## config.mk

```make
export PLATFORM = asap7
export DESIGN_NAME = cmp3_triple_loader
export DESIGN_NICKNAME = d
export VERILOG_FILES = /design/src/rtl/cmp3_triple_loader.sv
export SDC_FILE = /design/constraint.sdc
export NUM_CORES = 1
export LEC_CHECK = 0
export BUFFER_PORTS_ARGS = -buffer_cell BUFx4_ASAP7_75t_R
export CELL_PAD_IN_SITES_DETAIL_PLACEMENT = 1
export CELL_PAD_IN_SITES_GLOBAL_PLACEMENT = 2
export CORE_MARGIN = 3
export CORE_UTILIZATION = 34
export CORNER = TC
export DETAILED_ROUTE_END_ITERATION = 7
export PLACE_DENSITY_LB_ADDON = 0.1
export SKIP_LAST_GASP = 1
export SLEW_MARGIN = 15
export SYNTH_ARGS = -nofsm -noshare
export SYNTH_HDL_FRONTEND = slang
export SYNTH_SLANG_ARGS = --single-unit
export TNS_END_PERCENT = 30
```

## constraint.sdc

```tcl
# times in ps, capacitances in fF
create_clock -name i_clk -period 300 [get_ports i_clk]
set_clock_uncertainty 20 [all_clocks]
set_input_delay 30 -clock i_clk [delete_from_list [all_inputs] [get_ports i_clk]]
set_output_delay 30 -clock i_clk [all_outputs]
set_load 1 [all_outputs]
```

## src/rtl/cmp3_triple_loader.sv

```systemverilog
// rtl/cmp3_triple_loader.sv - serial a/b/c operand loader and result reporter for the 3-bit comparator
// Optional feature macro: CMP3_LOADER_ABORT_EN (adds i_abort, which restarts a partial load)
module cmp3_triple_loader #(
  parameter int CNT_W = 8
) (
  input  logic             i_clk,
  input  logic             i_rst,
`ifdef CMP3_LOADER_ABORT_EN
  input  logic             i_abort,
`endif
  input  logic             i_in_valid,
  output logic             o_in_ready,
  input  logic [2:0]       i_in_data,
  output logic [2:0]       o_a,
  output logic [2:0]       o_b,
  output logic [2:0]       o_c,
  input  logic             i_cmp_out,
  output logic             o_res_valid,
  input  logic             i_res_ready,
  output logic             o_res_bit,
  output logic [CNT_W-1:0] o_res_index,
  output logic [CNT_W-1:0] o_hit_count
);

  typedef enum logic [2:0] {
    S_LOAD_A = 3'd0,
    S_LOAD_B = 3'd1,
    S_LOAD_C = 3'd2,
    S_EVAL   = 3'd3,
    S_REPORT = 3'd4
  } state_t;

  localparam logic [CNT_W-1:0] HIT_MAX = '1;

  state_t           r_state;
  state_t           w_state_next;
  logic [2:0]       r_a;
  logic [2:0]       r_b;
  logic [2:0]       r_c;
  logic             r_res_bit;
  logic [CNT_W-1:0] r_res_index;
  logic [CNT_W-1:0] r_hit_count;

  logic             w_abort;
  logic             w_in_ready;
  logic             w_res_valid;
  logic             w_load_a;
  logic             w_load_b;
  logic             w_load_c;
  logic             w_eval;
  logic             w_res_take;

`ifdef CMP3_LOADER_ABORT_EN
  assign w_abort = i_abort;
`else
  assign w_abort = 1'b0;
`endif

  // State register; reset always lands in LOAD_A with nothing pending
  always_ff @(posedge i_clk) begin
    if (i_rst) begin
      r_state <= S_LOAD_A;
    end else begin
      r_state <= w_state_next;
    end
  end

  // Next state, handshake outputs and per-register load strobes
  always_comb begin
    w_state_next = r_state;
    w_in_ready   = 1'b0;
    w_res_valid  = 1'b0;
    w_load_a     = 1'b0;
    w_load_b     = 1'b0;
    w_load_c     = 1'b0;
    w_eval       = 1'b0;
    w_res_take   = 1'b0;
    case (r_state)
      S_LOAD_A: begin
        // Ready is held low during reset so nothing is taken from upstream then
        w_in_ready = ~i_rst & ~w_abort;
        if (w_abort) begin
          w_state_next = S_LOAD_A;
        end else if (i_in_valid && w_in_ready) begin
          w_load_a     = 1'b1;
          w_state_next = S_LOAD_B;
        end
      end
      S_LOAD_B: begin
        w_in_ready = ~i_rst & ~w_abort;
        if (w_abort) begin
          w_state_next = S_LOAD_A;
        end else if (i_in_valid && w_in_ready) begin
          w_load_b     = 1'b1;
          w_state_next = S_LOAD_C;
        end
      end
      S_LOAD_C: begin
        w_in_ready = ~i_rst & ~w_abort;
        if (w_abort) begin
          w_state_next = S_LOAD_A;
        end else if (i_in_valid && w_in_ready) begin
          w_load_c     = 1'b1;
          w_state_next = S_EVAL;
        end
      end
      S_EVAL: begin
        // Operands have been stable for a full cycle; sample the comparator now
        w_eval       = 1'b1;
        w_state_next = S_REPORT;
      end
      S_REPORT: begin
        w_res_valid = 1'b1;
        if (i_res_ready) begin
          w_res_take   = 1'b1;
          w_state_next = S_LOAD_A;
        end
      end
      default: begin
        w_state_next = S_LOAD_A;
      end
    endcase
  end

  // Operand registers only change on their own transfer, never on abort
  always_ff @(posedge i_clk) begin
    if (i_rst) begin
      r_a <= 3'd0;
      r_b <= 3'd0;
      r_c <= 3'd0;
    end else begin
      if (w_load_a) r_a <= i_in_data;
      if (w_load_b) r_b <= i_in_data;
      if (w_load_c) r_c <= i_in_data;
    end
  end

  // Capture the comparator result at the end of EVAL; held through REPORT
  always_ff @(posedge i_clk) begin
    if (i_rst) begin
      r_res_bit <= 1'b0;
    end else if (w_eval) begin
      r_res_bit <= i_cmp_out;
    end
  end

  // Saturating count of true results; sticks at all-ones instead of wrapping
  always_ff @(posedge i_clk) begin
    if (i_rst) begin
      r_hit_count <= '0;
    end else if (w_eval && i_cmp_out && (r_hit_count != HIT_MAX)) begin
      r_hit_count <= r_hit_count + 1'b1;
    end
  end

  // Result index advances once the consumer takes the result, wrapping naturally
  always_ff @(posedge i_clk) begin
    if (i_rst) begin
      r_res_index <= '0;
    end else if (w_res_take) begin
      r_res_index <= r_res_index + 1'b1;
    end
  end

  assign o_in_ready  = w_in_ready;
  assign o_res_valid = w_res_valid;
  assign o_a         = r_a;
  assign o_b         = r_b;
  assign o_c         = r_c;
  assign o_res_bit   = r_res_bit;
  assign o_res_index = r_res_index;
  assign o_hit_count = r_hit_count;

endmodule

```

==> results.toml, run 1 <==
[synth]
ys.flop_type = "DFFHQNx1"
yosysSeqAreaShare_pct = 41.1
syn_avg_cell_area_um2 = 0.123
synth_top_cell_by_area = "DFFHQNx1"
netlist_top_cells_area = "DFFHQNx1, INVx1, AND3x1, AO21x1, OA211x2"
synth_most_common_cell = "INVx1"
synthCells = 167
synth_fa_ha_area_share_pct = 0
syn-cell-area_um2 = 20.6
synth-simple-area-share_pct = 28.8
synth-xor-area-share_pct = 1.56
synth_comb_area_leader = "simple AND/OR/NAND/NOR gates"
postSynth.asyncResetShare_pct = 0
ys_warn_count = 1
syn_nets = 175
synth-seq-cells = 29
synthDominantCellAreaShare_pct = 41.1
synth_commonest_cells = "INVx1, DFFHQNx1, AND3x1, AO21x1"
synth-compound-area-share_pct = 17.8
ys_types = 26

[hold_path]
hold_path_end = "o_hit_count[7]"
hold_depth = 3
hold_path.class = "in2reg"
min_from = "i_rst"

[pwr]
total_leakage_power_nw = 25.8
power_density_nw_per_um2 = 7780
fin_total_pwr_w = 0.000205
peakVddDrop_mv = 1.65

[place]
place_hpwl_um = 416
placed_cells = 252
gp_congestion = 0.552
port_buffers = 35

[critical_path]
end_kind = "flop"
cp_common_cell = "OR5x1"
r2r-start = "o_hit_count[1]"
critical_path.top_delay_family = "simple AND/OR/NAND/NOR gates"
reg2reg_depth = 4
startpoint_type = "flop"
cp.required_ps = 316
crit_path_max_incr_delay_ps = 68
crit_arrival_ps = 294
path_buf_inv = 0
crit_type = "reg2reg"
cp.depth = 4
reg2reg_setup_slack_ps = 22
cp_slowest_cell = "OR5x1"
crit_chain = "OR5x1 -> OR5x1 -> OR4x1 -> OAI21x1"
crit_fanout = 6
timing.rr.end = "o_hit_count[7]"

[sta]
finalMaxSlewViolations = 0
fin_setup_tns_ps = 0
hold_violations = 0
tightest_slew_ps = 88.9
fin_crit_sh_pct = 92.7
setup_viol = 0
timing.slew.headroom_pct = 72.2
max_freq_mhz = 3600
fin_crit_ps = 278
rsz0062_at_grt = "false"

[detailed_routing]
drtPass1Iterations = 3
postRouteAntennaNets = 0
wire_per_inst_um = 1.96
drc = 0
num_vias = 1609
drt_wl_total_um = 518
drt-vias-per-instance = 6.09
drt-initial-drc-count = 53

[clocking]
post-cts-setup-buffers = 0
cts-root-buf = "BUFx2"
cts_sinks = 29
cts_hold_buf = 4
cts_tree = "built"
cts_resized = 0
h-tree-depth = 2
cts.clk_slew.worst_paths_ps = 28
cts_inserted_buffers = 5
clk_latency_ps = 49
clockBufferDepth = 2

[global_routing]
grt_pass1_wl_um = 814
overflow = 0
grt_pass1_vias = 1568
grt_use_total_pct = 3.32
grt_max_degree = 20

[layout]
diodes = 0
instances_no_fill = 264
num-nets-final = 217
area_growth_pct = 28.0
finish.utilization_pct = 46.8
final_layout_size_suffix_gt1_share_pct = 33.8

[floorplanning]
num_rows = 27
coreArea_um2 = 56.3
die-area_um2 = 190
io_pins = 36
die_width_um = 13.8
start_util_pct = 36.6
die_y_um = 13.8

[run_status]
status = "finished, final reports clean"

[flow_run]
cap_violations = 0
## worst max-delay path by stage
stage / startpoint / endpoint / slack [ps]
after floorplan: o_hit_count[2] / o_hit_count[7] / 24
after global placement: o_hit_count[1] / o_hit_count[7] / 27
after detailed placement: o_hit_count[1] / o_hit_count[7] / 24
after CTS: o_hit_count[1] / o_hit_count[7] / 24
after global routing: o_hit_count[1] / o_hit_count[7] / 18
final: o_hit_count[1] / o_hit_count[7] / 22
## layout by cell type (no fill, tap or decap), drive strengths merged, types with 2 or more instances in the layout
cell type / count
AND5: 5
AO31: 3
XNOR2: 2
OA211: 9
AND3: 17
AOI21: 2
OR4: 9
BUF: 50
INV: 38
OAI21: 2
AO21: 13
OR5: 2
DFFHQN: 29
AND4: 2
NOR2: 3
NAND2: 9
OR3: 5
AND2: 4
NOR3: 3
## area by class of cell
cell class / instances / area [um2]
clock buffers: 8 / 0.583
fillers: 397 / 29.9
inverters: 38 / 1.69
multi-input cells: 93 / 9.91
flip-flops and latches: 29 / 8.46
well taps: 54 / 1.57
repair buffers: 42 / 4.13
## metal layers
metal	GRT usage [%]	vias to the layer above	routed length [um]
M1	-	653	-
M2	6.42	852	202
M3	6.14	75	227
M4	2.17	29	51
M5	1.52	0	36
M6	0	0	0
M7	0	-	0
## power by group
part           switching [W]  internal, W
combinational     0.00000997    0.0000108
clock              0.0000383    0.0000267
sequential        0.00000243     0.000117
## stage by stage
step                      worst slack, ps  hold slack, ps  instance area [um2]
after floorplan                      23.9            18.2                 20.6
after global placement               26.8            35.7                 25.5
after detailed placement             23.9            37.0                 25.5
after CTS                            23.8           0.485                 26.3
after global routing                 17.8           0.497                 26.3
final                                22.0            2.36                 26.3
## flip-flops by register name, indices dropped and copies added (netlist names)
name and cells:
o_a 3, o_b 3, o_c 3, o_hit_count 8, o_res_bit 1, o_res_index 8, r_state 3
## cell families (layout without fill, tap and decap cells)
group / Yosys count / after routing
compound gates: 31 / 31
xor+xnor: 2 / 2
buf+inv: 45 / 88
flops: 29 / 29
simple gates: 60 / 60
## tightest hold or removal path, cell delays in order
cell     delay, ps
BUFx2           13
BUFx4           31
OAI21x1         12
(Power assumes the default switching activity.)
==> inputs of run 2 (changes only) <==
- ABC_AREA: default -> 1
- CORE_UTILIZATION: 34 -> 36
- SLEW_MARGIN: 15 -> default
==> run 2 against run 1 <==
  * Combinational power increased by 20%
  * Final cell count increased by 14%
  * Worst setup slack got worse by 7.7 ps
  * Non-clock buffer count increased by 1
  * Register-to-register slack improved by 14 ps
  * Critical path depth decreased by 1
  * Clock-buffer cell count unchanged
  * Maximum frequency decreased by 2.7%
  * Synthesized cell count increased by 19%
  * Critical path type is now reg2out
  * Core utilization decreased by 0.83 points
  * Via count increased by 1.4%
==> results.toml, run 2 <==
[synth]
ys.flop_type = "DFFHQNx1"
synthDominantCellAreaShare_pct = 33.5
syn_nets = 207
synth-seq-cells = 29
synth_commonest_cells = "INVx1, DFFHQNx1, AOI21x1, NAND2x1, NOR2x1"
yosysSeqAreaShare_pct = 33.5
postSynth.asyncResetShare_pct = 0
netlist_top_cells_area = "DFFHQNx1, AOI21x1, OAI21x1, NAND2x1, NOR2x1"
synth_most_common_cell = "INVx1"
syn-cell-area_um2 = 25.3
syn_avg_cell_area_um2 = 0.127
synthCells = 199
ys_types = 28
synth_top_cell_by_area = "DFFHQNx1"
ys_warn_count = 1

[pwr]
total_leakage_power_nw = 28.8
power_density_nw_per_um2 = 7350
switching_power_w = 0.0000573
fin_total_pwr_w = 0.000227
power.share.clock_pct = 36.9
combPwrFrac_pct = 11.0
peakVddDrop_mv = 2.02
swShare_pct = 25.2
power_frac_seq_pct = 52.1
intPower_w = 0.000170

[layout]
diodes = 0
num-nets-final = 248
finish.utilization_pct = 46.0
final_common_cell = "BUFx4"
final_cell_mix = "BUFx4, INVx1, DFFHQNx1"
area_growth_pct = 22.6
nFillCells = 462
final_layout_size_suffix_gt1_share_pct = 32.4
final_area_um2 = 31.0

[sta]
hold_ws_ps = 4.27
finalMaxSlewViolations = 0
tightest_slew_ps = 87.1
hold_violations = 0
timing.slew.headroom_pct = 72.8
fin_crit_sh_pct = 95.2
rsz0062_at_grt = "false"
fin_setup_tns_ps = 0
max_freq_mhz = 3500
fin_crit_ps = 286
setup_viol = 0

[global_routing]
overflow = 0
grt_pass1_vias = 1709
m4_usage_pct = 1.87
grt_use_m2_pct = 6.41
grt_use_total_pct = 3.19
grt_max_degree = 18
use_m3_pct = 6.01
grt_pass1_wl_um = 852
grt_busiest_layer = "M2"

[floorplanning]
num_rows = 30
die-area_um2 = 207
start_util_pct = 37.5
io_pins = 36
die_width_um = 14.4
die_y_um = 14.4
coreArea_um2 = 67.4

[detailed_routing]
postRouteAntennaNets = 0
wire_per_inst_um = 1.74
wl_m3_um = 242
drtPass1Iterations = 4
m2_length_um = 210
drt-initial-drc-count = 15
drt-vias-per-instance = 5.42
num_vias = 1632
wl_m4_um = 44
drc = 0
drt_wl_total_um = 523

[clocking]
post-cts-setup-buffers = 0
h-tree-depth = 2
cts.clk_slew.worst_paths_ps = 30
cts_inserted_buffers = 5
cts_tree = "built"
cts-root-buf = "BUFx2"
cts_sinks = 29
clk_latency_ps = 50
clockBufferDepth = 2

[hold_path]
hold_path.class = "in2reg"

[place]
gp_congestion = 0.507
place_area_um2 = 29.7
port_buffers = 35
place_hpwl_um = 445

[critical_path]
cp.required_ps = 250
crit_arrival_ps = 236
end_kind = "output pin"
crit_fanout = 6
crit_type = "reg2out"
startpoint_type = "flop"

[run_status]
status = "finished, final reports clean"

[flow_run]
cap_violations = 0
[run 2: cell count changes after synthesis, sizes merged, moves of 4 or more]
cell / delta
AND3: -13
NAND2: +13
OR4: -9
AND5: -5
NOR2: +19
OAI21: +14
OA211: -9
AOI21: +21
AO21: -4
[run 2: layout make-up]
cell class	count	area (um2)	area share (%)
Clock buffer	8	0.802	2.59
Inverter	37	1.76	5.70
Multi-Input combinational cell	124	14.0	45.2
Sequential cell	29	8.46	27.3
Tap cell	60	1.75	5.65
Timing Repair Buffer	43	4.18	13.5
[run 2: kinds of logic after synthesis]
logic type | after synthesis | synth area share, %
buffers and inverters | 46 | 11.0
AOI/OAI and AO/OA | 55 | 25.0
xor gates and xnor gates | 3 | 1.91
and+or+nand+nor | 66 | 28.6
DFF | 29 | 33.5
[run 2: power by group through the flow]
stage               clock network [W]   logic, W  registers, W
global route                0.0000889  0.0000267      0.000119
floorplan                           0  0.0000197      0.000122
finish                      0.0000838  0.0000250      0.000119
detailed placement                  0  0.0000244      0.000124
CTS                         0.0000855  0.0000256      0.000119
global placement                    0  0.0000242      0.000124
[run 2: layer usage]
metal | vias to the layer above | share of wire, %
M1 | 706 | -
M2 | 846 | 40
M3 | 55 | 46
M4 | 25 | 8.4
M5 | 0 | 4.8
M6 | 0 | 0
M7 | - | 0
[run 2: repair_timing]
action,CTS,global route
hold buffers,6,0
gates resized for setup,0,0
hold endpoints to repair,18,0
[run 2: critical path, stage by stage, from the launching register on]
cell and delay, ps:
DFFHQNx1 89, NAND2x2 39, NOR2x2 24, BUFx4 33
[run 2: path summary, 6_finish.rpt]
path / from / endpoint / slack, ps / cells past startpoint
max: r_state[0] / o_res_valid / 14 / 3
min: i_in_data[1] / o_b[1] / 4 / 4
max reg2reg: r_state[0] / o_hit_count[0] / 36 / 5
min reg2reg: o_b[1] / o_b[1] / 32 / 1
[run 2: through the flow]
step | cells | setup slack, ps
6_report | 301 | 14.4
5_1_grt | 301 | 2.45
2_1_floorplan | 199 | 65.5
3_5_place_dp | 287 | 32.7
4_1_cts | 301 | 10.4
3_3_place_gp | 287 | 36.6
==> inputs of run 3 (changes only) <==
- MAX_ROUTING_LAYER: default -> M5
==> run 3 against run 2 <==
  * Final cell count did not move
  * Sequential cell count unchanged
  * Total power increased by 2.1%
  * First-iteration DRC count grew to 3.4 times the previous value
  * Sequential share of layout area fell by 0.051 points
  * Routed wire length grew 1.1%
  * Critical path depth unchanged
  * Die area unchanged
  * Worst setup slack better by 4.5 ps
  * Critical path type unchanged
==> results.toml, run 3 (synthesized netlist as in run 2, its figures left out) <==
[run_status]
status = "finished, final reports clean"

[critical_path]
path_buf_inv = 1
r2r-start = "r_state[1]"
critPathLaunch = "r_state[1]"
end_kind = "output pin"
critical_path.top_delay_family = "flip-flops"
cp_slowest_cell = "DFFHQNx1"
crit_type = "reg2out"
crit_path_max_incr_delay_ps = 88
startpoint_type = "flop"
crit_chain = "NAND2x2 -> NOR2x2 -> BUFx4"
crit_arrival_ps = 231
cp.required_ps = 250
crit_fanout = 7

[hold_path]
min_from = "i_in_data[0]"
hold_path.class = "in2reg"

[sta]
timing.slew.headroom_pct = 72.6
hold_violations = 0
fin_crit_sh_pct = 93.7
fin_crit_ps = 281
fin_setup_tns_ps = 0
timing.final.ws_setup_ps = 18.9
max_freq_mhz = 3560
rsz0062_at_grt = "false"
tightest_slew_ps = 87.7
finalMaxSlewViolations = 0
setup_viol = 0

[global_routing]
overflow = 0
grt_pass1_vias = 1692
grt_use_total_pct = 4.26
grt_max_degree = 18
grt_pass1_wl_um = 864

[detailed_routing]
drtPass1Iterations = 4
wire_per_inst_um = 1.76
drt-initial-drc-count = 51
drt-vias-per-instance = 5.38
drt_wl_total_um = 529
drc = 0
postRouteAntennaNets = 0
num_vias = 1620

[pwr]
switching_power_w = 0.0000567
peakVddDrop_mv = 2.11
power_frac_seq_pct = 50.9
swShare_pct = 24.4
fin_total_pwr_w = 0.000232
intPower_w = 0.000175
combPwrFrac_pct = 11.2
power_density_nw_per_um2 = 7480
total_leakage_power_nw = 28.9
power.share.clock_pct = 37.9

[clocking]
cts_inserted_buffers = 5
clockBufferDepth = 2
clk_latency_ps = 50
cts-root-buf = "BUFx2"
cts_hold_buf = 5
cts_sinks = 29
cts_resized = 0
h-tree-depth = 2
cts_tree = "built"
post-cts-setup-buffers = 0
cts.clk_slew.worst_paths_ps = 29

[flow_run]
cap_violations = 0

[place]
dp_slack_ps = 37.1
port_buffers = 35
place_area_um2 = 29.8
place_hpwl_um = 450
gp_congestion = 0.533

[layout]
final_cell_mix = "BUFx4, INVx1, DFFHQNx1"
diodes = 0
finish.utilization_pct = 46.1
final_common_cell = "BUFx4"
final_layout_size_suffix_gt1_share_pct = 32.4
num-nets-final = 248
area_growth_pct = 22.9
final_area_um2 = 31.0

[floorplanning]
num_rows = 30
start_util_pct = 37.5
die_width_um = 14.4
coreArea_um2 = 67.4
die_y_um = 14.4
die-area_um2 = 207
io_pins = 36
==> run 3: cell types whose count changed in the layout (fill, tap and decap cells not counted) <==
cell    before  now
BUFx3        2    3
BUFx10       1    2
BUFx4f       2    0
==> run 3: worst min-delay path, stage by stage <==
cell     delay (ps)
BUFx2            15
BUFx4            26
OAI21x1          13
AOI21x1           8
==> run 3: power groups by stage <==
| stage | sequential [W] | clock [W] | combinational [W] |
|---|---|---|---|
| 6_report | 0.000118 | 0.0000880 | 0.0000260 |
| 5_1_grt | 0.000118 | 0.0000945 | 0.0000277 |
| 4_1_cts | 0.000118 | 0.0000905 | 0.0000266 |
| 3_5_place_dp | 0.000123 | 0 | 0.0000254 |
| 3_3_place_gp | 0.000123 | 0 | 0.0000250 |
| 2_1_floorplan | 0.000122 | 0 | 0.0000197 |
==> run 3: path summary, 6_finish.rpt <==
| kind | end | slack (ps) | depth (start not counted) |
|---|---|---|---|
| setup reg to reg | o_hit_count[0] | 42 | 5 |
| setup / recovery | o_res_valid | 19 | 3 |
| hold reg to reg | o_c[0] | 32 | 1 |
| hold / removal | o_c[0] | 5 | 4 |
==> run 3: layout make-up <==
class | instances | area (um2)
clock buffers | 8 | 0.846
fillers | 461 | 36.3
inverters | 37 | 1.76
multi-input cells | 124 | 14.0
flip-flops and latches | 29 | 8.46
well taps | 60 | 1.75
repair buffers | 43 | 4.20
==> run 3: layer usage <==
metal	global-route usage, %	part of all wire [%]	routed length, um
M4	1.94	7.9	42
M6	-	0	0
M2	6.36	39	208
M3	6.58	50	262
M7	-	0	0
M5	1.05	3.0	16
==> run 3: metrics by stage <==
stage,hold slack (ps),std cells
2_1_floorplan,17.3,199
3_3_place_gp,32.8,288
3_5_place_dp,33.4,288
4_1_cts,2.71,301
5_1_grt,1.16,301
6_report,4.53,301
